[src/rtl/btn_event.sv]
// Button event decoder: turns the debounced button level into press/short/long/repeat/release
// pulses plus a held level. Define BTN_EVENT_REPEAT_EN to build the auto-repeat logic.
module btn_event #(
    parameter int unsigned LONG_TICKS   = 2000,
    parameter int unsigned REPEAT_TICKS = 250,
    parameter int unsigned CNT_W        = 12
) (
    input  logic clk_i,
    input  logic rst_i,
    input  logic clean_btn_i,
    output logic press_o,
    output logic short_press_o,
    output logic long_press_o,
    output logic repeat_o,
    output logic release_o,
    output logic held_o
);

    localparam logic [1:0] StWaitRel = 2'd0;
    localparam logic [1:0] StIdle    = 2'd1;
    localparam logic [1:0] StPressed = 2'd2;
    localparam logic [1:0] StLong    = 2'd3;

    localparam logic [CNT_W-1:0] HoldLast = CNT_W'(LONG_TICKS - 1);
    localparam logic [CNT_W-1:0] CntMax   = '1;

    localparam bit ParamsOk = (LONG_TICKS >= 2) && (REPEAT_TICKS >= 1) &&
                              (LONG_TICKS < (2 ** CNT_W)) && (REPEAT_TICKS < (2 ** CNT_W));

    if (!ParamsOk) begin : gen_param_err
        $error("btn_event: illegal LONG_TICKS/REPEAT_TICKS/CNT_W combination");
    end

    logic [1:0]       state_q, state_d;
    logic [CNT_W-1:0] hold_cnt_q, hold_cnt_d;
    logic             press_q, press_d;
    logic             short_press_q, short_press_d;
    logic             long_press_q, long_press_d;
    logic             repeat_q, repeat_d;
    logic             release_q, release_d;
    logic             held_q, held_d;

`ifdef BTN_EVENT_REPEAT_EN
    localparam logic [CNT_W-1:0] RepLast = CNT_W'(REPEAT_TICKS - 1);
    logic [CNT_W-1:0] rep_cnt_q, rep_cnt_d;
`endif

    always_comb begin
        state_d       = state_q;
        hold_cnt_d    = hold_cnt_q;
        press_d       = 1'b0;
        short_press_d = 1'b0;
        long_press_d  = 1'b0;
        repeat_d      = 1'b0;
        release_d     = 1'b0;
`ifdef BTN_EVENT_REPEAT_EN
        rep_cnt_d     = rep_cnt_q;
`endif
        case (state_q)
            StWaitRel: begin
                // A button held through reset must be released before it can generate events.
                if (!clean_btn_i) begin
                    state_d = StIdle;
                end
            end
            StIdle: begin
                if (clean_btn_i) begin
                    state_d    = StPressed;
                    press_d    = 1'b1;
                    hold_cnt_d = CNT_W'(1);
                end
            end
            StPressed: begin
                if (clean_btn_i) begin
                    if (hold_cnt_q == HoldLast) begin
                        state_d      = StLong;
                        long_press_d = 1'b1;
`ifdef BTN_EVENT_REPEAT_EN
                        rep_cnt_d    = '0;
`endif
                    end else if (hold_cnt_q != CntMax) begin
                        hold_cnt_d = hold_cnt_q + 1'b1;
                    end
                end else begin
                    state_d       = StIdle;
                    short_press_d = 1'b1;
                    release_d     = 1'b1;
                end
            end
            StLong: begin
                if (clean_btn_i) begin
`ifdef BTN_EVENT_REPEAT_EN
                    if (rep_cnt_q == RepLast) begin
                        repeat_d  = 1'b1;
                        rep_cnt_d = '0;
                    end else if (rep_cnt_q != CntMax) begin
                        rep_cnt_d = rep_cnt_q + 1'b1;
                    end
`endif
                end else begin
                    state_d   = StIdle;
                    release_d = 1'b1;
                end
            end
            default: state_d = StWaitRel;
        endcase
        held_d = (state_d == StPressed) || (state_d == StLong);
    end

    always_ff @(posedge clk_i) begin
        if (rst_i) begin
            state_q       <= StWaitRel;
            hold_cnt_q    <= '0;
            press_q       <= 1'b0;
            short_press_q <= 1'b0;
            long_press_q  <= 1'b0;
            repeat_q      <= 1'b0;
            release_q     <= 1'b0;
            held_q        <= 1'b0;
        end else begin
            state_q       <= state_d;
            hold_cnt_q    <= hold_cnt_d;
            press_q       <= press_d;
            short_press_q <= short_press_d;
            long_press_q  <= long_press_d;
            repeat_q      <= repeat_d;
            release_q     <= release_d;
            held_q        <= held_d;
        end
    end

`ifdef BTN_EVENT_REPEAT_EN
    always_ff @(posedge clk_i) begin
        if (rst_i) begin
            rep_cnt_q <= '0;
        end else begin
            rep_cnt_q <= rep_cnt_d;
        end
    end
`endif

    assign press_o       = press_q;
    assign short_press_o = short_press_q;
    assign long_press_o  = long_press_q;
    assign repeat_o      = repeat_q;
    assign release_o     = release_q;
    assign held_o        = held_q;

endmodule

[config.mk]
export PLATFORM = ihp-sg13g2
export DESIGN_NAME = btn_event
export DESIGN_NICKNAME = d
export VERILOG_FILES = /design/src/rtl/btn_event.sv
export SDC_FILE = /design/constraint.sdc
export NUM_CORES = 1
export LEC_CHECK = 0
export ABC_AREA = 1
export BUFFER_PORTS_ARGS = -buffer_cell sg13g2_buf_2
export CAP_MARGIN = 5
export CORE_AREA = 18 18 81 84
export CTS_CLUSTER_DIAMETER = 200
export DETAILED_ROUTE_END_ITERATION = 6
export DIE_AREA = 0 0 99 102
export HOLD_SLACK_MARGIN = 0.15
export PLACE_DENSITY = 0.81
export SLEW_MARGIN = 15
export SYNTH_ARGS = -nofsm -noshare
export SYNTH_HDL_FRONTEND = slang
export SYNTH_SLANG_ARGS = --single-unit
[constraint.sdc]
create_clock -name clk_i -period 2.5 [get_ports clk_i]
set_input_delay 0.25 -clock clk_i [delete_from_list [all_inputs] [get_ports clk_i]]
set_output_delay 0.25 -clock clk_i [all_outputs]
set_load 0.02 [all_outputs]
# [Yosys cells after proc, flatten, opt, wreduce, memory -nomap -nowiden]
# Cells that the tools add are included.
[word_totals] ff_bits=19 input_bits=3 output_inout_bits=6 elab_cells=46
[classes] add_sub_neg=1 eq_ne=11 n_mux=13 bitwise_logic=4 n_reduce_logical=10
[ops] op="12-bit 2-to-1 mux" count=4
[ops] op="12-bit one-hot mux with 2 select lines" count=1
[ops] op="12-bit by 1-bit adder with 12-bit output, second input constant" count=1
[ops] op="12-bit by 11-bit equality test with 1-bit output, second input constant" count=1
[ops] op="12-bit != test, second input constant" count=1
[ops] op="2-bit OR reduction" count=5
[ops] op="2-bit equality test, second input constant" count=4
[ops] op="2-bit 2-to-1 mux" count=4
[ops] op="2-bit != test, second input constant" count=4
[ops] op="2-bit one-hot mux with 3 select lines" count=1
[ops] op="5-bit AND reduction" count=1
[ops] op="1-bit inverter" count=4
[ops] op="1-bit 2-to-1 mux" count=3
[ops] op="3-bit OR reduction" count=1
[ops] op="2-bit by 1-bit equality test with 1-bit output, second input constant" count=1
[ops] op="2-bit zero test" count=1
[ops] op="2-bit nonzero test" count=1
[ops] op="1-bit logical OR" count=1

# [Longest topological paths before layout]
# Gate-level depths: netlist of run 1.
[logic_depth] ltp_word=6 mapped_depth=11 mapped_depth_nobuf=11

# [Worst setup path after synthesis of run 1]
# Ideal clock, no wire load.
[synth_timing] path_kind="register to register" from="reg hold_cnt_q[1]" to="reg hold_cnt_q[7]" setup_ns=0.118 t_arrival_ns=0.962 required_time_ns=2.382 slack_ns=1.420 path_stages_with_launch=12 n_path_buf=1 synth_period_minus_slack_ns=1.080 cell_sequence="dfrbpq_1 -> nand2_2 -> nor2b_2 -> nand3_1 -> nor2b_2 -> nand3_1 -> nand2_1 -> nand2_2 -> buf_4 -> nand3b_1 -> nand2_2 -> nor2_2"
[synth_via] elab_chain_cells=5 word_cells_on_any_way=10 cone_classes="1 x add/sub; 4 x eq/ne; 4 x mux; 1 x reduce/logical"
[synth_rtl] item="from (decl)" line="35" text="logic [CNT_W-1:0] hold_cnt_q, hold_cnt_d;"
[synth_rtl] item="from (signal assigned)" line="122" text="hold_cnt_q <= hold_cnt_d;"
[synth_rtl] item="12-bit by 1-bit adder with 12-bit output" line="82" text="hold_cnt_d = hold_cnt_q + 1'b1;"
[synth_rtl] item="12-bit 2-to-1 mux" line="81" text="end else if (hold_cnt_q != CntMax) begin"
[synth_rtl] item="12-bit 2-to-1 mux" line="75" text="if (hold_cnt_q == HoldLast) begin"
[synth_rtl] item="12-bit 2-to-1 mux" line="74" text="if (clean_btn_i) begin"
[synth_rtl] item="12-bit one-hot mux with 2 select lines" line="59" text="case (state_q)"
# Several ways; a longest one is shown, not always the timed one. The select of a mux whose other input is x is not followed.
# A chain may end at the register's enable or synchronous reset.

==> results of run 1 <==
==> cell usage in the layout (no fill, tap or decap) <==
| master | instances |
|---|---|
| a221oi_1 | 1 |
| nor2_2 | 14 |
| nand2_2 | 4 |
| nor3_1 | 6 |
| tiehi | 18 |
| dfrbpq_1 | 18 |
| tielo | 1 |
| buf_2 | 12 |
| nor2b_2 | 2 |
| nor2b_1 | 4 |
| inv_1 | 20 |
| inv_4 | 1 |
| nor2_1 | 16 |
| a21oi_1 | 5 |
| nand3b_1 | 1 |
| nand2_1 | 29 |
| nand2b_1 | 4 |
| nor3_2 | 1 |
| buf_1 | 4 |
| nand3_1 | 21 |
==> per-layer routing <==
layer	wire length, um	vias to the layer above	share of wire (%)	GRT usage, %
Metal1	-	526	-	-
Metal2	1836	426	58	13.40
Metal3	1213	34	38	6.689
Metal4	105	0	3.3	0
Metal5	0	-	0	0
==> worst reg2reg max path, stage by stage (launching register included) <==
cell and delay, ns:
dfrbpq_1 0.23, inv_1 0.07, nor2_1 0.22, buf_1 0.20, nand2_1 0.16, buf_1 0.18, nand2_2 0.12, nor2b_1 0.06
nor2_1 0.08, nor2_2 0.04
==> metrics by stage <==
stage / area (um2) / setup WS, ns / hold WS, ns / std cells / util, %
floorplan: 2143 / 1.420 / 0.2870 / 169 / -
global placement: 2175 / 1.163 / 0.3138 / 175 / 54.25
detailed placement: 2175 / 1.090 / 0.3171 / 175 / 54.25
CTS: 2232 / 1.069 / 0.1932 / 182 / 55.66
global route: 2232 / 0.8878 / 0.1713 / 182 / 55.66
finish: 2232 / 1.045 / 0.2008 / 182 / 55.66
==> power by group <==
part	internal, mW	switching [mW]
Sequential	0.398	0.00576
Clock	0.0420	0.0587
Combinational	0.0143	0.0258
==> cells by family (layout without fill, tap and decap cells) <==
group	after synthesis	after routing
compound gates	6	6
buf+inv	24	37
flops	18	18
other cells	2	19
simple gates	102	102
==> cell usage after synthesis <==
| master | instances |
|---|---|
| inv_4 | 1 |
| tielo | 1 |
| nand3_1 | 21 |
| nor3_2 | 1 |
| buf_8 | 1 |
| nor3_1 | 6 |
| nor2b_2 | 2 |
| inv_1 | 18 |
| buf_1 | 3 |
| nand2_2 | 4 |
| nand3b_1 | 1 |
| tiehi | 1 |
| a221oi_1 | 1 |
| nand2_1 | 29 |
| a21oi_1 | 5 |
| nor2_1 | 16 |
| nor2_2 | 14 |
| dfrbpq_1 | 18 |
| nand2b_1 | 4 |
| nor2b_1 | 4 |
| buf_4 | 1 |
==> how the worst max path moves through the flow <==
| stage | startpoint | endpoint | slack, ns |
|---|---|---|---|
| 2_1_floorplan | hold_cnt_q[1] | hold_cnt_q[7] | 1.42 |
| 3_3_place_gp | held_o | hold_cnt_q[7] | 1.16 |
| 3_5_place_dp | held_o | hold_cnt_q[7] | 1.09 |
| 4_1_cts | held_o | hold_cnt_q[7] | 1.07 |
| 5_1_grt | hold_cnt_q[1] | hold_cnt_q[7] | 0.89 |
| 6_report | held_o | hold_cnt_q[7] | 1.04 |
==> registers in the layout (all words and copies together), names as in the netlist <==
signal and flops:
press_o 1, state_q 1, long_press_o 1, hold_cnt_q 12, release_o 1, short_press_o 1
held_o 1
==> layout make-up <==
| cell class | count | area, um2 |
|---|---|---|
| tie cells | 19 | 137.9 |
| multi-input cells | 108 | 954.4 |
| inverters | 19 | 108.9 |
| fillers | 247 | 1778 |
| repair buffers | 11 | 92.53 |
| clock inverters | 2 | 10.89 |
| clock buffers | 5 | 45.36 |
| flip-flops and latches | 18 | 881.8 |
==> impl_metrics.csv, run 1 <==
group,metric,value,unit
global_routing,antenna_found_initial,0,
clock_tree,cts_setup_buffers,0,
setup_path,crit_chain,"inv_1 -> nor2_1 -> buf_1 -> nand2_1 -> buf_1 -> nand2_2 -> nor2b_1 -> nor2_1 -> nor2_2",
floorplan,fp.dieH,102,um
clock_tree,htree_levels,2,
logic_synthesis,ys_top_cells_by_area,"dfrbpq_1 (44%), nand2_1 (10%), nand3_1 (9.4%), nor2_2 (7.5%), nor2_1 (5.8%)",
place,port_buffers,7,
outcome,status,"complete, no violations",
clock_tree,clock_path_buffers,2,
worst_hold_path,hp-start,"clean_btn_i",
logic_synthesis,ys_types,21,
setup_path,crit_path_start_kind,"flop",
clock_tree,clock-sinks,18,
setup_path,rrSetupSlack,1.04,ns
logic_synthesis,syn_area,2019,um2
setup_path,r2r_cells,9,
timing,setup_violations,0,
floorplan,tap_cells,0,
clock_tree,path_clk_slew,0.05,ns
setup_path,worst-path-stages,9,
logic_synthesis,synth_compound_area_share,2.965,%
clock_tree,cts_resized,0,
clock_tree,cts_tree,"built",
logic_synthesis,ys_ff_latch,18,
finish,drive_above_1_share,18.68,%
worst_hold_path,hold_path_end,"release_o",
routing,wl_per_cell,17.34,um
timing,worst_pin_slew,0.2632,ns
logic_synthesis,syn_inst,152,
timing,drv_slew,0,
logic_synthesis,muxShareOfSynthArea,0,%
clock_tree,clk_latency,0.19,ns
global_routing,grt_usage,4.850,%
place,gp_congestion,0.4493,
timing,fanout_violations,0,
logic_synthesis,synth_comb_area_leader,"simple AND/OR/NAND/NOR gates",
place,dp_hpwl,2.530,mm
clock_tree,hold_buffers,0,
logic_synthesis,yosys.area.top_type_share,43.67,%
setup_path,cp-end-kind,"flop",
timing,relSlewSlack,89.50,%
finish,n_antenna_cell,0,
floorplan,start_util,50.36,%
global_routing,grt_max_degree,9,
logic_synthesis,synthXorXnorAreaFrac,0,%
power,p_leak,115.1,nW
global_routing,grt_overflow,0,
timing,rsz0062_at_grt,"false",
logic_synthesis,synth_top_area_cell,"dfrbpq_1",
logic_synthesis,ys_seq_area_share,43.67,%
logic_synthesis,synth_warnings,1,
finish,area_growth,10.51,%
setup_path,crit_slowest_cell,"dfrbpq_1",
routing,post_drt_via_cell_ratio,5.418,
timing,fin_crit_sh,58.21,%
setup_path,crit_required,2.57,ns
setup_path,crit_family,"simple AND/OR/NAND/NOR gates",
setup_path,critical_path_class,"reg -> reg",
floorplan,dieArea,10100,um2
clock_tree,cts_buffers,5,
routing,ant_nets,0,
timing,fin_crit,1.455,ns
worst_hold_path,hold_depth,2,
routing,vias,986,
logic_synthesis,syn_avg_cell_area,13.29,um2
floorplan,ios,9,
routing,drc_errors,0,
timing,skew,0.009420,ns
routing,drt_iter0_drc,78,
setup_path,path_max_fanout,8,
global_routing,first_global_vias,984,
clock_tree,cts_root_buf,"buf_2",
routing,wirelength,3.155,mm
timing,fin_tns_setup,0,ns
flow_run,cap_viol_max_count,0,
timing,max_freq,687.2,MHz
worst_hold_path,min_path_type,"in -> reg",
setup_path,crit_arrival,1.53,ns
finish,nets,185,
floorplan,die_w,99,um
routing,first_pass_iters,4,
power,peakVddDrop,2742,uV
timing,hold_viol,0,
floorplan,rows,17,
power,finalPower,0.5445,mW
setup_path,regToRegStartpoint,"held_o",
power,p_per_area,244.0,nW/um2
floorplan,coreArea,4010,um2
logic_synthesis,synth-simple-area-share,44.29,%
setup_path,critPathMaxStageDelay,0.23,ns
global_routing,grt_pass1_wl,5.464,mm
setup_path,crit_buf_inv,3,
setup_path,r2r-end,"hold_cnt_q[7]",
No activity file was read; power rests on OpenSTA's default activity.
==> inputs of run 2 (changes only) <==
Clock period 2.5 ns to 1.4 ns, I/O delays scaled along.
==> run 2 against run 1 <==
  * Routed wire length rose by 4.5%
  * Sequential cell count did not move
  * Critical path depth rose by 2
  * Highest routed layer unchanged
==> impl_metrics.csv, run 2 (synthesis results as in run 1) <==
group,metric,value,unit
clock_tree,htree_levels,2,
clock_tree,clock_path_buffers,2,
flow_run,cap_viol_max_count,0,
worst_hold_path,min_path_type,"reg -> reg",
place,dp_hpwl,2.474,mm
finish,nets,189,
power,peakVddDrop,2519,uV
global_routing,grt_max_degree,9,
setup_path,crit_path_start_kind,"flop",
routing,first_pass_iters,4,
finish,fin_cells,186,
clock_tree,cts_root_buf,"buf_2",
floorplan,rows,17,
timing,drv_slew,0,
setup_path,crit_arrival,1.41,ns
finish,area_growth,13.57,%
routing,drc_errors,0,
finish,regMostFlops,"hold_cnt_q",
floorplan,tap_cells,0,
timing,skew,0.01038,ns
setup_path,crit_required,1.47,ns
power,p_int,0.8146,mW
timing,fin_crit_sh,95.45,%
setup_path,cp-end-kind,"flop",
timing,fin_hold_ws,0.3301,ns
finish,final_common_cell,"nand2_1",
finish,n_antenna_cell,0,
setup_path,path_max_fanout,7,
power,p_sw_share,17.60,%
routing,wl_per_cell,17.73,um
timing,hold_viol,0,
global_routing,grt_overflow,0,
routing,drt_iter0_drc,147,
power,seqPwrFrac,72.8,%
floorplan,coreArea,4010,um2
global_routing,first_global_vias,948,
routing,vias,1005,
global_routing,antenna_found_initial,0,
power,p_comb_share,7.8,%
finish,final_cell_area,2293,um2
power,p_leak,116.1,nW
outcome,status,"complete, no violations",
routing,wirelength,3.297,mm
clock_tree,clk_latency,0.20,ns
finish,largest_register_ffs,12,
power,p_per_area,431.1,nW/um2
finish,fillers,223,
timing,worst_pin_slew,0.2693,ns
setup_path,rrSetupSlack,0.06,ns
timing,setup_violations,0,
routing,post_drt_via_cell_ratio,5.403,
timing,fanout_violations,0,
power,p_switching,0.1740,mW
floorplan,ios,9,
place,port_buffers,7,
timing,fin_crit,1.336,ns
place,gp_congestion,0.4494,
global_routing,grt_usage,5.048,%
finish,final_cell_mix,"nand2_1 (28), nand3_1 (21), inv_1 (20), tiehi (18), dfrbpq_1 (17)",
place,placed_area,2190,um2
finish,drive_above_1_share,20.43,%
floorplan,dieArea,10100,um2
clock_tree,path_clk_slew,0.06,ns
timing,max_freq,748.3,MHz
setup_path,critical_path_class,"reg -> reg",
floorplan,fp.dieH,102,um
power,p_clk_share,19.3,%
power,finalPower,0.9886,mW
timing,relSlewSlack,89.26,%
routing,ant_nets,0,
global_routing,grt_pass1_wl,5.544,mm
clock_tree,cts_tree,"built",
clock_tree,clock-sinks,18,
clock_tree,cts_buffers,5,
place,place_inst,176,
floorplan,start_util,50.36,%
floorplan,die_w,99,um
[run 2: timing repair]
action                                  in CTS  in global routing
endpoints found under the hold margin        3                  0
hold buffers                                 2                  0
endpoints found under the setup margin       0                  8
setup buffers                                0                  1
resized for setup                            0                  3
[run 2: worst paths after layout]
path              cells after the start             to           start
setup reg to reg                     11  hold_cnt_q[5]   hold_cnt_q[0]
hold reg to reg                       2   long_press_o  hold_cnt_q[10]
setup / recovery                     11  hold_cnt_q[5]   hold_cnt_q[0]
hold / removal                        2   long_press_o  hold_cnt_q[10]
[run 2: layout make-up]
cell class | count | area, um2 | area share (%)
clock buffers | 5 | 45.36 | 1.978
clock inverters | 2 | 10.89 | 0.4747
inverters | 19 | 108.9 | 4.747
multi-input cells | 108 | 958.0 | 41.77
flip-flops and latches | 18 | 883.6 | 38.53
tie cells | 19 | 137.9 | 6.013
repair buffers | 15 | 148.8 | 6.487
[run 2: critical path, cell delays in order, from the launching register on]
cell      delay, ns
dfrbpq_1       0.23
nand2_2        0.08
nor2b_2        0.05
nand3_1        0.14
nor2b_2        0.13
nand3_1        0.11
nand2_1        0.06
nand2_2        0.11
buf_2          0.13
nand3_1        0.05
nand2_1        0.07
nor2_2         0.05
[run 2: metal layers]
metal   wire, um  global-route usage, %  vias up
Metal3      1209                  6.615       54
Metal4       299                 0.2351        0
Metal1         -                      -      533
Metal5         0                      0        -
Metal2      1787                  14.15      418
[run 2: through the flow]
step	utilization, %	setup slack (ns)	setup TNS (ns)
2_1_floorplan	-	0.3199	0
3_3_place_gp	54.62	0.1640	0
3_5_place_dp	54.62	0.1087	0
4_1_cts	56.83	0.07047	0
5_1_grt	57.19	-0.04007	-0.2107
6_report	57.19	0.06373	0
[run 2: power by group through the flow]
stage	clock network, mW	logic, mW	registers, mW
after global placement	0	0.0689	0.730
after floorplan	0	0.0585	0.730
after CTS	0.200	0.0753	0.719
after detailed placement	0	0.0715	0.731
final	0.191	0.0774	0.720
after global routing	0.224	0.0869	0.719
